## config.mk

```make
export PLATFORM = ihp-sg13g2
export DESIGN_NAME = apb_rr_master
export DESIGN_NICKNAME = d
export VERILOG_FILES = /design/src/rtl/apb_pkg.sv /design/src/rtl/rr_arbiter.sv /design/src/rtl/apb_rr_master.sv
export SDC_FILE = /design/constraint.sdc
export NUM_CORES = 1
export LEC_CHECK = 0
export BUFFER_PORTS_ARGS = -buffer_cell sg13g2_buf_4
export CORE_MARGIN = 17
export CORE_UTILIZATION = 47
export DETAILED_ROUTE_END_ITERATION = 8
export PLACE_DENSITY_LB_ADDON = 0.05
export SYNTH_ARGS = -nofsm -noshare
export SYNTH_HDL_FRONTEND = slang
export SYNTH_SLANG_ARGS = --single-unit
```

## constraint.sdc

```tcl
create_clock -name i_clk -period 1.5 [get_ports i_clk]
set_input_delay 0.15 -clock i_clk [delete_from_list [all_inputs] [get_ports i_clk]]
set_output_delay 0.15 -clock i_clk [all_outputs]
set_load 0.03 [all_outputs]
```

## src/rtl/apb_pkg.sv

```systemverilog
// apb_pkg: shared APB bus widths and the master's state encoding
package apb_pkg;
   localparam int AW = 32;
   localparam int DW = 32;
   typedef enum logic [1:0] {IDLE = 2'd0, SETUP = 2'd1, ACCESS = 2'd2} state_t;
endpackage

```

## src/rtl/rr_arbiter.sv

```systemverilog
// rr_arbiter: one-hot round-robin grant, searching upward from ptr+1 with wrap-around
module rr_arbiter #(
   parameter int NUM_REQ = 4,
   localparam int IW = $clog2(NUM_REQ)
) (
   input  logic [NUM_REQ-1:0] req,
   input  logic [IW-1:0]      ptr,
   output logic [NUM_REQ-1:0] gnt,
   output logic [IW-1:0]      idx
);
   logic [IW-1:0] c;
   always_comb begin
      idx = ptr;
      c = ptr;
      for (int i = NUM_REQ; i >= 1; i--) begin
         c = IW'((int'(ptr) + i) % NUM_REQ);
         if (req[c]) idx = c;
      end
      gnt = |req ? NUM_REQ'(1) << idx : '0;
   end
endmodule

```

## src/rtl/apb_rr_master.sv

```systemverilog
// apb_rr_master: round-robin APB master sharing one slave among NUM_REQ requesters,
// with a bounded ACCESS phase that forces an error completion on timeout
module apb_rr_master
   import apb_pkg::*;
#(
   parameter int NUM_REQ = 4,
   parameter int TIMEOUT_CYCLES = 16
) (
   input  logic                  i_clk,
   input  logic                  i_reset,
   input  logic [NUM_REQ-1:0]    i_req_valid,
   input  logic [NUM_REQ-1:0]    i_req_write,
   input  logic [NUM_REQ*AW-1:0] i_req_addr,
   input  logic [NUM_REQ*DW-1:0] i_req_wdata,
   output logic [NUM_REQ-1:0]    o_req_ready,
   output logic [NUM_REQ-1:0]    o_rsp_valid,
   output logic [DW-1:0]         o_rsp_rdata,
   output logic                  o_rsp_err,
   output logic [AW-1:0]         PADDR,
   output logic                  PWRITE,
   output logic [DW-1:0]         PWDATA,
   output logic                  PSELx,
   output logic                  PENABLE,
   input  logic [DW-1:0]         PRDATA,
   input  logic                  PREADY,
   input  logic                  PSLVERR
);
   localparam int IW = $clog2(NUM_REQ);
   localparam int CW = $clog2(TIMEOUT_CYCLES);
   state_t state, state_d;
   logic [IW-1:0] ptr, ptr_d, gidx;
   logic [CW-1:0] cnt, cnt_d;
   logic [NUM_REQ-1:0] gnt, ready_d, rsp_valid_d;
   logic [AW-1:0] paddr_d;
   logic [DW-1:0] pwdata_d, rdata_d;
   logic pwrite_d, psel_d, penable_d, err_d, done;
   logic [AW-1:0] addr_a [NUM_REQ];
   logic [DW-1:0] wdata_a [NUM_REQ];
   for (genvar k = 0; k < NUM_REQ; k++) begin : g_unpack
      assign addr_a[k] = i_req_addr[AW*k +: AW];
      assign wdata_a[k] = i_req_wdata[DW*k +: DW];
   end
   rr_arbiter #(.NUM_REQ(NUM_REQ)) u_arb (.req(i_req_valid), .ptr(ptr), .gnt(gnt), .idx(gidx));
   // PREADY takes precedence over the timeout when both land in the same cycle
   assign done = PREADY || cnt == CW'(TIMEOUT_CYCLES - 1);
   always_comb begin
      state_d = state;
      ptr_d = ptr;
      cnt_d = cnt;
      paddr_d = PADDR;
      pwrite_d = PWRITE;
      pwdata_d = PWDATA;
      psel_d = PSELx;
      penable_d = PENABLE;
      ready_d = '0;
      rsp_valid_d = '0;
      rdata_d = o_rsp_rdata;
      err_d = o_rsp_err;
      case (state)
         IDLE: if (|i_req_valid) begin
            state_d = SETUP;
            ptr_d = gidx;
            paddr_d = addr_a[gidx];
            pwrite_d = i_req_write[gidx];
            pwdata_d = wdata_a[gidx];
            psel_d = 1'b1;
            penable_d = 1'b0;
            ready_d = gnt;
         end
         SETUP: begin
            state_d = ACCESS;
            penable_d = 1'b1;
            cnt_d = '0;
         end
         ACCESS: if (done) begin
            state_d = IDLE;
            psel_d = 1'b0;
            penable_d = 1'b0;
            rsp_valid_d = NUM_REQ'(1) << ptr;
            rdata_d = (PREADY && !PWRITE) ? PRDATA : '0;
            err_d = PREADY ? PSLVERR : 1'b1;
         end else cnt_d = cnt + 1'b1;
         default: state_d = IDLE;
      endcase
   end
   always_ff @(posedge i_clk) begin
      if (i_reset) begin
         state <= IDLE;
         ptr <= IW'(NUM_REQ - 1);
         cnt <= '0;
         PADDR <= '0;
         PWRITE <= 1'b0;
         PWDATA <= '0;
         PSELx <= 1'b0;
         PENABLE <= 1'b0;
         o_req_ready <= '0;
         o_rsp_valid <= '0;
         o_rsp_rdata <= '0;
         o_rsp_err <= 1'b0;
      end else begin
         state <= state_d;
         ptr <= ptr_d;
         cnt <= cnt_d;
         PADDR <= paddr_d;
         PWRITE <= pwrite_d;
         PWDATA <= pwdata_d;
         PSELx <= psel_d;
         PENABLE <= penable_d;
         o_req_ready <= ready_d;
         o_rsp_valid <= rsp_valid_d;
         o_rsp_rdata <= rdata_d;
         o_rsp_err <= err_d;
      end
   end
endmodule

```

## ihp-sg13g2_excerpts/config.mk

```make
# From ihp-sg13g2/config.mk (excerpt)
# The design's config.mk overrides what is set with ?=.
export DONT_USE_CELLS += \
sg13g2_lgcp_1 \
sg13g2_sighold \
sg13g2_slgcp_1 \
sg13g2_dfrbp_2
export CORE_MARGIN ?= 17.5
export PLACE_DENSITY ?= 0.65
export MIN_ROUTING_LAYER    ?= Metal2
export MAX_ROUTING_LAYER    ?= Metal5
```

## ihp-sg13g2_excerpts/tech.lef

```lef
# From ihp-sg13g2/lef/sg13g2_tech.lef (excerpt)
LAYER Metal1
  TYPE ROUTING ;
  DIRECTION HORIZONTAL ;
  PITCH 0.42 ;
  WIDTH 0.16 ;
END Metal1
LAYER Metal2
  TYPE ROUTING ;
  DIRECTION VERTICAL ;
  PITCH 0.48 ;
  WIDTH 0.20 ;
END Metal2
LAYER Metal3
  TYPE ROUTING ;
  DIRECTION HORIZONTAL ;
  PITCH 0.42 ;
  WIDTH 0.20 ;
END Metal3
LAYER Metal4
  TYPE ROUTING ;
  DIRECTION VERTICAL ;
  PITCH 0.48 ;
  WIDTH 0.20 ;
END Metal4
LAYER Metal5
  TYPE ROUTING ;
  DIRECTION HORIZONTAL ;
  PITCH 0.42 ;
  WIDTH 0.20 ;
END Metal5
# From ihp-sg13g2/lef/sg13g2_stdcell.lef (excerpt)
SITE CoreSite
  CLASS CORE ;
  SIZE 0.48 BY 3.78 ;
END CoreSite
```

## ihp-sg13g2_excerpts/setRC.tcl

```tcl
# From ihp-sg13g2/setRC.tcl (excerpt)
# kohm/um and pF/um, for estimates until the routed wires are extracted.
set_layer_rc -layer Metal2 -resistance 2.53519E-03 -capacitance 1.69121E-04
set_layer_rc -layer Metal3 -resistance 1.54329E-03 -capacitance 1.82832E-04
set_layer_rc -layer Metal4 -resistance 6.31424E-04 -capacitance 1.66454E-04
set_layer_rc -layer Metal5 -resistance 6.84051E-04 -capacitance 8.57431E-05
set_wire_rc -signal -resistance 2.07259E-03 -capacitance 1.73072E-04
set_wire_rc -clock -resistance 2.48603E-03 -capacitance 1.44812E-04
```

## ihp-sg13g2_excerpts/cells.lib

```liberty
/* Parts of the Liberty data used for synthesis and timing (excerpt, values as in the source). It
   holds, for a selection of cell families, the type with the most instances after synthesis. It
   also covers part of the worst setup path after layout. Delay tables are given for some arcs of
   that path, cut to the rows and columns near its slews and loads. Of an arc's conditions, only
   those that set its delay on the path are kept. Further tables are examples, with their first few
   index points only. Other cells, attributes and tables are omitted. */
/* ihp-sg13g2/lib/sg13g2_stdcell_typ_1p20V_25C.lib */
library (sg13g2_stdcell_typ_1p20V_25C) {
  delay_model : table_lookup;
  capacitive_load_unit (1,pf);
  leakage_power_unit : "1pW";
  time_unit : "1ns";
  voltage_unit : "1V";
  nom_temperature : 25;
  nom_voltage : 1.2;
  operating_conditions (sg13g2_stdcell_typ_1p20V_25C) {
    process : 1;
    temperature : 25;
    voltage : 1.2;
  }
  power_lut_template (POWER_7x7ds1) {
    variable_1 : input_transition_time;
    variable_2 : total_output_net_capacitance;
  }
  lu_table_template (TIMING_DELAY_7x7ds1) {
    variable_1 : input_net_transition;
    variable_2 : total_output_net_capacitance;
  }
  power_lut_template (passive_POWER_7x1ds1) {
    variable_1 : input_transition_time;
  }
  cell (sg13g2_a22oi_1) {
    area : 10.8486;
    cell_leakage_power : 138.865;
    pin (Y) {
      direction : "output";
      function : "!((A1*A2)+(B1*B2))";
      timing () {
        related_pin : "A2";
        timing_sense : negative_unate;
        timing_type : combinational;
        when : "(A1 * B1)";
        cell_fall (TIMING_DELAY_7x7ds1) {
          index_1 ("0.174, 0.3294");
          index_2 ("0.001, 0.0234");
          values ( \
            "0.0991092, 0.213344", \
            "0.128457, 0.267354" \
          );
        }
      }
      internal_power () {
        related_pin : "B2";
        rise_power (POWER_7x7ds1) {
          index_1 ("0.0186, 0.0966, 0.174");
          index_2 ("0.001, 0.0234");
          values ( \
            "0.00281697, 0.00308297", \
            "0.0025287, 0.00283682", \
            "0.00258575, 0.00281569" \
          );
        }
      }
    }
    pin (A1) {
      direction : "input";
      capacitance : 0.00310361;
    }
    pin (A2) {
      direction : "input";
      capacitance : 0.00309569;
    }
    pin (B1) {
      direction : "input";
      capacitance : 0.00303787;
    }
    pin (B2) {
      direction : "input";
      capacitance : 0.00301539;
    }
  }
  cell (sg13g2_and2_1) {
    area : 9.072;
    pin (X) {
      direction : "output";
      function : "(A*B)";
      timing () {
        related_pin : "B";
        timing_sense : positive_unate;
        timing_type : combinational;
        cell_rise (TIMING_DELAY_7x7ds1) {
          index_1 ("0.0186, 0.0966");
          index_2 ("0.001, 0.0234, 0.039");
          values ( \
            "0.0708644, 0.139707, 0.183297", \
            "0.101782, 0.171414, 0.21506" \
          );
        }
      }
    }
    pin (A) {
      direction : "input";
      capacitance : 0.00254256;
    }
    pin (B) {
      direction : "input";
      capacitance : 0.00253612;
    }
  }
  cell (sg13g2_buf_1) {
    area : 7.2576;
    pin (X) {
      direction : "output";
      function : "A";
      timing () {
        related_pin : "A";
        timing_sense : positive_unate;
        timing_type : combinational;
        cell_rise (TIMING_DELAY_7x7ds1) {
          index_1 ("0.0966, 0.174");
          index_2 ("0.039, 0.0648");
          values ( \
            "0.192875, 0.26469", \
            "0.214343, 0.286279" \
          );
        }
      }
    }
    pin (A) {
      direction : "input";
      capacitance : 0.00226339;
    }
  }
  cell (sg13g2_dfrbpq_1) {
    area : 48.9888;
    cell_leakage_power : 510.516;
    pin (Q) {
      direction : "output";
      function : "IQ";
      timing () {
        related_pin : "CLK";
        timing_sense : non_unate;
        timing_type : rising_edge;
        cell_fall (TIMING_DELAY_7x7ds1) {
          index_1 ("0.0186, 0.0966");
          index_2 ("0.0234, 0.039");
          values ( \
            "0.209118, 0.243731", \
            "0.246853, 0.281603" \
          );
        }
      }
    }
    pin (CLK) {
      direction : "input";
      capacitance : 0.00276968;
      internal_power () {
        rise_power (passive_POWER_7x1ds1) {
          index_1 ("0.0186, 0.0966, 0.174");
          values ( \
            "0.0110468, 0.0106605, 0.0106869" \
          );
        }
      }
    }
    pin (D) {
      direction : "input";
      capacitance : 0.00141962;
    }
    pin (RESET_B) {
      direction : "input";
      capacitance : 0.00508666;
    }
    ff (IQ,IQN) {
      clear : "RESET_B'";
      clocked_on : "CLK";
      next_state : "D";
    }
  }
  cell (sg13g2_nand2_1) {
    area : 7.2576;
    cell_leakage_power : 81.2456;
    pin (Y) {
      direction : "output";
      function : "!(A*B)";
    }
    pin (A) {
      direction : "input";
      capacitance : 0.00288593;
    }
    pin (B) {
      direction : "input";
      capacitance : 0.00297812;
    }
  }
  cell (sg13g2_nor3_1) {
    area : 9.072;
    pin (Y) {
      direction : "output";
      function : "!(A+B+C)";
      timing () {
        related_pin : "A";
        timing_sense : negative_unate;
        timing_type : combinational;
        cell_rise (TIMING_DELAY_7x7ds1) {
          index_1 ("0.0186, 0.0966, 0.174, 0.3294");
          index_2 ("0.001, 0.0234, 0.039");
          values ( \
            "0.0767666, 0.275602, 0.412142", \
            "0.10234, 0.302984, 0.439952", \
            "0.117871, 0.324683, 0.461865", \
            "0.138629, 0.36402, 0.503558" \
          );
        }
      }
    }
    pin (A) {
      direction : "input";
      capacitance : 0.00301098;
    }
    pin (B) {
      direction : "input";
      capacitance : 0.00302226;
    }
    pin (C) {
      direction : "input";
      capacitance : 0.00289876;
    }
  }
  cell (sg13g2_o21ai_1) {
    area : 9.072;
    pin (Y) {
      direction : "output";
      function : "!((A1+A2)*B1)";
      timing () {
        related_pin : "B1";
        timing_sense : negative_unate;
        timing_type : combinational;
        when : "(!A1 * A2)";
        cell_rise (TIMING_DELAY_7x7ds1) {
          index_1 ("0.0186, 0.0966");
          index_2 ("0.001, 0.0234");
          values ( \
            "0.0262113, 0.103863", \
            "0.049992, 0.147256" \
          );
        }
      }
    }
    pin (A1) {
      direction : "input";
      capacitance : 0.00337155;
    }
    pin (A2) {
      direction : "input";
      capacitance : 0.0033406;
    }
    pin (B1) {
      direction : "input";
      capacitance : 0.00320963;
    }
  }
}
```

# Word-level counts from Yosys, hierarchy flattened
# Cells that the tools add are included.
# totals
register_bits	116
out_inout_bits	108
word_cells	84
# classes
addsub	5
magnitude_cmp	6
eq_ne	6
shifts	2
n_mux	32
n_bitwise	5
n_reduce_logical	16
# op_table
op	count
32-bit 2-to-1 mux	5
32-bit binary-select mux with 2-bit select	2
2-bit by 3-bit < comparator with 1-bit output (second input constant)	5
2-bit 2-to-1 mux	6
1-bit binary-select mux with 2-bit select	5
1-bit 2-to-1 mux	9
4-bit case mux with 2 select lines	1
2-bit AND reduction	4
1-bit by 2-bit left shift with 4-bit output (first input constant)	2
2-bit != test (second input constant)	3
2-bit case mux with 3 select lines	1
3-bit AND reduction	2
3-bit OR reduction	2
2-bit by 1-bit adder with 2-bit output (second input constant)	2
2-bit adder (second input constant)	2
4-bit by 1-bit adder with 4-bit output (second input constant)	1
4-bit == test (second input constant)	1
4-bit 2-to-1 mux	1
1-bit inverter	4
2-bit nonzero test	2
4-bit OR reduction	1
3-bit >= comparator (second input constant)	1
2-bit inverter with 3-bit output	1
1-bit case mux with 3 select lines	1
8 further kinds	8

# Depth between registers and ports, before layout
# logic_depth
word_depth	11
ltp_mapped	10
depth_no_buf	6

# Hierarchy
# Synthesis repeated with hierarchy kept, for this count alone.
# hier_totals
hier_cells	626
hier_area_um2	12140.1
# by_module_without_submodules
module	n_inst	cells_each	area_per_inst_um2
apb_rr_master	1	590	11791.8
rr_arbiter	1	36	348.3

# Worst setup path before layout
# Ideal clock, no wire load.
# synth_timing
path_kind	flip-flop to flip-flop
start	register ptr[0]
end	register PADDR[12]
setup_time_ns	0.128
arrival_time_ns	1.085
t_required_ns	1.372
setup_slack_ns	0.286
stages_incl_launch_ff	11
n_path_buf	4
synth_period_minus_slack_ns	1.214
cell_sequence	dfrbpq_1 > buf_16 > nand2b_1 > a21o_1 > and4_1 > buf_8 > and2_1 > buf_8 > buf_16 > a22oi_1 > o21ai_1
# synth_via
elab_chain_len	11
word_cells_on_any_way	20
# synth_lines
item	line_no	source
start, declared	apb_rr_master.sv:31	logic [IW-1:0] ptr, ptr_d, gidx;
start signal, assigned	apb_rr_master.sv:89	ptr <= IW'(NUM_REQ - 1);
start signal, assigned	apb_rr_master.sv:102	ptr <= ptr_d;
2-bit by 1-bit adder with 2-bit output	rr_arbiter.sv:16	c = IW'((int'(ptr) + i) % NUM_REQ);
1-bit binary-select mux with 2-bit select	rr_arbiter.sv:17	if (req[c]) idx = c;
1-bit 2-to-1 mux (implied by the code)	rr_arbiter.sv:17	
2-bit 2-to-1 mux (3 in a row)	rr_arbiter.sv:17	
2-bit 2-to-1 mux (*)	rr_arbiter.sv:17	
2-bit inverter with 3-bit output (implied by the code) (*)	apb_rr_master.sv:63	paddr_d = addr_a[gidx];
32-bit binary-select mux with 2-bit select (*)	apb_rr_master.sv:63	
32-bit 2-to-1 mux (implied by the code) (*) (2 in a row)	apb_rr_master.sv:63	
end signal, assigned	apb_rr_master.sv:104	PADDR <= paddr_d;
end, declared	apb_rr_master.sv:19	output logic [AW-1:0] PADDR,
# Every way passes the cells marked *; elsewhere a longest branch is shown, timed or not. The select of a mux whose other input is x is not followed.
# A chain may end at the register's enable or synchronous reset.

# Final worst setup path
# layout_timing
start	register state[1]
end	register PADDR[19]
# layout_via
elab_chain_len	2
# layout_lines
item	line_no	source
start, declared	apb_rr_master.sv:30	state_t state, state_d;
start signal, assigned	apb_rr_master.sv:101	state <= state_d;
2-bit zero test	apb_rr_master.sv:59	case (state)
2-bit AND reduction (no line)	n/a	
# Every way passes these cells.

# The excerpt's cells in the synthesized netlist
# synth_cell_usage
cell_type	count	total_area_um2
a22oi_1	117	1269.3
dfrbpq_1	116	5682.7
nand2_1	102	740.3
o21ai_1	29	263.1
and2_1	24	217.7
buf_1	13	94.3
nor3_1	5	45.4
types not in the excerpt (26)	259	3405.6
total	665	11718.4

# Slew, load and delay along the final worst setup path
# With extracted wires. A load is pins plus wire; the timer also models wire resistance, so a delay can differ from the table's value at that load.
# layout_launch
path_kind	flip-flop to flip-flop
launch_clock_arrival_ns	0.3551
# layout_arcs
cell_type	arc	edges	input_wire_delay_ns	input_transition_ns	output_load_pF	cell_delay_ns
dfrbpq_1	CLK -> Q	rise -> fall	0.0000	0.0222	0.0323	0.2305
nor3_1	A -> Y	fall -> rise	0.0003	0.1045	0.0110	0.1932
and4_1	D -> X	rise -> rise	0.0002	0.1712	0.0138	0.2354
and2_1	B -> X	rise -> rise	0.0002	0.0795	0.0251	0.1690
buf_1	A -> X	rise -> rise	0.0005	0.1099	0.0482	0.2214
a22oi_1	A2 -> Y	rise -> fall	0.0012	0.2009	0.0095	0.1490
o21ai_1	B1 -> Y	fall -> rise	0.0002	0.0965	0.0073	0.0772
# layout_path_end
arrival_time_ns	1.6336
t_required_ns	1.7191
setup_slack_ns	0.0855

==> flow_metrics.py <==
metrics = {
    "worst_setup_path": {
        "cp-end-kind": "register",
        "required_ns": 1.72,
        "r2r-end": "PADDR[19]",
        "critical_path_peak_fanout": 8,
        "worst_ep_arrival_time_ns": 1.63,
        "r2r_start": "state[1]",
        "path_class": "reg2reg",
        "rr_worst_depth": 6,
        "critPathLaunchType": "register",
        "r2r_slack_ns": 0.09,
    },
    "cts": {
        "insertion_delay_ns": 0.36,
        "numClockSinks": 116,
        "cts.clk_slew.worst_paths_ns": 0.02,
        "clockBufferDepth": 3,
        "cts_tree": "done",
        "root_buffer": "buf_8",
        "h-tree-depth": 5,
        "numCtsBuffers": 49,
    },
    "synth": {
        "yosysTopAreaCellShare_pct": 48.5,
        "ys_ff_latch": 116,
        "synth_top_cells_by_area": "dfrbpq_1, mux2_1, a22oi_1",
        "yosys.cell_types.count": 33,
        "avgSynthCellArea_um2": 17.6,
        "yosysTopAreaCell": "dfrbpq_1",
        "yosys.area_share.simple_pct": 14.2,
        "synth_compound_area_share_pct": 14.0,
        "synth_comb_area_leader": "multiplexers",
        "yosysSeqAreaShare_pct": 48.5,
        "muxShareOfSynthArea_pct": 15.5,
        "synth_xor_area_share_pct": 0,
        "yosysWarnings": 1,
        "syn-instance-count": 665,
        "syn_area_mm2": 0.0117,
    },
    "floorplan": {
        "pin_count": 408,
        "dieArea_mm2": 0.0368,
        "die_w_um": 192,
        "chipHeight_um": 192,
        "rows": 41,
        "start_util_pct": 48.0,
        "n_tap_cell": 0,
        "coreArea_mm2": 0.0244,
    },
    "place": {
        "hpwl_mm": 30.5,
        "numPortBuffers": 407,
        "gp_congestion": 0.639,
    },
    "final_layout": {
        "syn_to_final_growth_pct": 79.6,
        "fin_util_pct": 86.3,
        "n_antenna_cell": 0,
        "post_route_cells_drive_above_1_share_pct": 37.4,
        "layout.nets": 1620,
    },
    "timing": {
        "period_needed_ns": 1.41,
        "slew_headroom_pct": 79.4,
        "finalHoldViolCount": 0,
        "post-route-period-util_pct": 94.3,
        "fmax_ghz": 0.707,
        "finClkSkew_ns": 0.00899,
        "drv_fanout": 1,
        "slew_violations": 0,
        "tightest_slew_ns": 0.516,
        "setup_viol": 0,
    },
    "pwr": {
        "cellLeakagePower_nw": 458,
        "vdd_ir_drop_max_v": 0.0170,
        "p_per_area_mw_per_mm2": 579,
        "power_mw": 12.2,
    },
    "hold_path": {
        "min_path_cells": 3,
        "whs_endpoint": "PWDATA[21]",
        "hp-start": "i_req_wdata[117]",
        "hold_path.class": "in2reg",
    },
    "detailed_routing": {
        "drtAntennaViolNets": 0,
        "drc": 0,
        "routedWlPerCell_um": 30.6,
        "drt-initial-drc-count": 396,
        "via_per_inst": 5.40,
        "wl_mm": 40.7,
        "drt_pass1_iterations": 5,
        "num_vias": 7180,
    },
    "global_route": {
        "grt_use_metal3_pct": 21.5,
        "grt_pass1_vias": 7561,
        "grt_usage_pct": 14.3,
        "grt-ovfl-total": 0,
        "grt_first_pass_wirelength_mm": 58.1,
        "gr-usage-metal4_pct": 0.278,
        "grt_max_degree": 17,
        "antenna_found_initial": 0,
        "grt_use_metal2_pct": 37.3,
        "busiest_layer": "Metal2",
    },
    "status": {
        "violations": "max-fanout violations",
        "status": "finished with violations",
    },
    "job": {
        "max_cap_viol_count": 0,
    },
}
## worst max-delay path by stage
stage | start | end | slack [ns] | cells past startpoint
after floorplan | ptr[0] | PADDR[12] | 0.29 | 10
after global placement | ptr[0] | PWDATA[26] | 0.11 | 9
after detailed placement | ptr[0] | PWDATA[7] | 0.03 | 9
after CTS | ptr[0] | PWDATA[7] | 0.02 | 9
after global routing | state[1] | PADDR[19] | -0.0002 | 6
final | state[1] | PADDR[19] | 0.09 | 6
## cells in the mapped netlist
cell,count
a21o_1,2
nand2b_1,5
nand3_1,16
and2_1,24
or2_1,4
a21oi_1,7
a22oi_1,117
or4_1,2
and4_1,1
inv_1,35
nor3_2,1
dfrbpq_1,116
nor2_1,12
nor3_1,5
nor2_2,1
nand3b_1,2
nor2b_2,1
and3_1,2
inv_2,1
a21oi_2,1
nor2b_1,19
mux2_1,100
buf_2,26
nand4_1,1
nand2_1,102
tiehi,1
buf_4,6
nand2b_2,1
nor4_1,1
o21ai_1,29
buf_16,2
buf_1,13
buf_8,9
## critical path, cell delays in order, from the launching register on
cell	delay (ns)
dfrbpq_1	0.23
nor3_1	0.19
and4_1	0.24
and2_1	0.17
buf_1	0.22
a22oi_1	0.15
o21ai_1	0.08
## through the flow
| stage | instances | setup WS, ns | TNS [ns] | hold slack, ns | area [um^2] |
|---|---|---|---|---|---|
| global route | 1330 | -0.000196 | -0.000196 | 0.00141 | 21100 |
| floorplan | 780 | 0.286 | 0 | 0.261 | 12600 |
| CTS | 1325 | 0.0184 | 0 | 0.000916 | 21000 |
| finish | 1330 | 0.0855 | 0 | 0.0178 | 21100 |
| global placement | 1206 | 0.107 | 0 | 0.305 | 18500 |
| detailed placement | 1206 | 0.0301 | 0 | 0.307 | 18500 |
## power by group
part	total (mW)	switching, mW	internal, mW
Sequential	4.90	0.166	4.73
Clock	4.45	1.28	3.18
Combinational	2.84	1.32	1.52
## flip-flops by register name (all words and copies together), names as in the netlist
name	count
PADDR	32
PENABLE	1
o_rsp_rdata	32
o_rsp_valid	4
ptr	2
PWRITE	1
PWDATA	32
o_req_ready	4
state	2
cnt	4
o_rsp_err	1
PSELx	1
## layout by cell type (no fill, tap or decap), types with 2 or more instances in the layout
master | synthesis | routed
buf_8 | 9 | 41
buf_2 | 26 | 20
and2_1 | 24 | 24
nor2b_1 | 19 | 19
nand2_1 | 102 | 102
buf_16 | 2 | 16
or2_1 | 4 | 4
tiehi | 1 | 116
nand2b_1 | 5 | 5
nor3_1 | 5 | 5
dlygate4sd3_1 | 0 | 59
buf_1 | 13 | 48
a21oi_1 | 7 | 6
nand3_1 | 16 | 16
mux2_1 | 100 | 100
a21o_1 | 2 | 2
or4_1 | 2 | 2
nor2_2 | 1 | 2
a22oi_1 | 117 | 117
a21oi_2 | 1 | 2
o21ai_1 | 29 | 29
nand3b_1 | 2 | 2
nor2_1 | 12 | 11
inv_1 | 35 | 47
buf_4 | 6 | 410
dfrbpq_1 | 116 | 115
## final cells by class
cell class,count,area [um^2]
clock buffer,49,1500
clock inverter,12,65.3
fill,808,3350
inverter,36,198
multi-input combinational,456,5120
sequential,116,5680
tie,116,842
timing repair buffer,545,7630
## repair_timing
item,in CTS,in global routing
hold buffers,58,1
setup buffers,0,4
endpoints found under the hold margin,53,1
setup endpoints to repair,0,54
gates resized for setup,0,9
## routing by layer
layer	share of wire (%)	routed length, um	up-vias
Metal3	42	17100	203
Metal5	0.061	25	-
Metal4	3.4	1400	8
Metal1	-	-	3653
Metal2	54	22100	3316
## cell families (layout without fill, tap and decap cells)
| group | Yosys count | count (layout) |
|---|---|---|
| AOI/OAI and AO/OA | 156 | 156 |
| DFF | 116 | 116 |
| and+or+nand+nor | 200 | 200 |
| buffers and inverters | 92 | 642 |
| muxes | 100 | 100 |
| other | 1 | 116 |
Note: power is estimated with default switching activity, not from simulation.
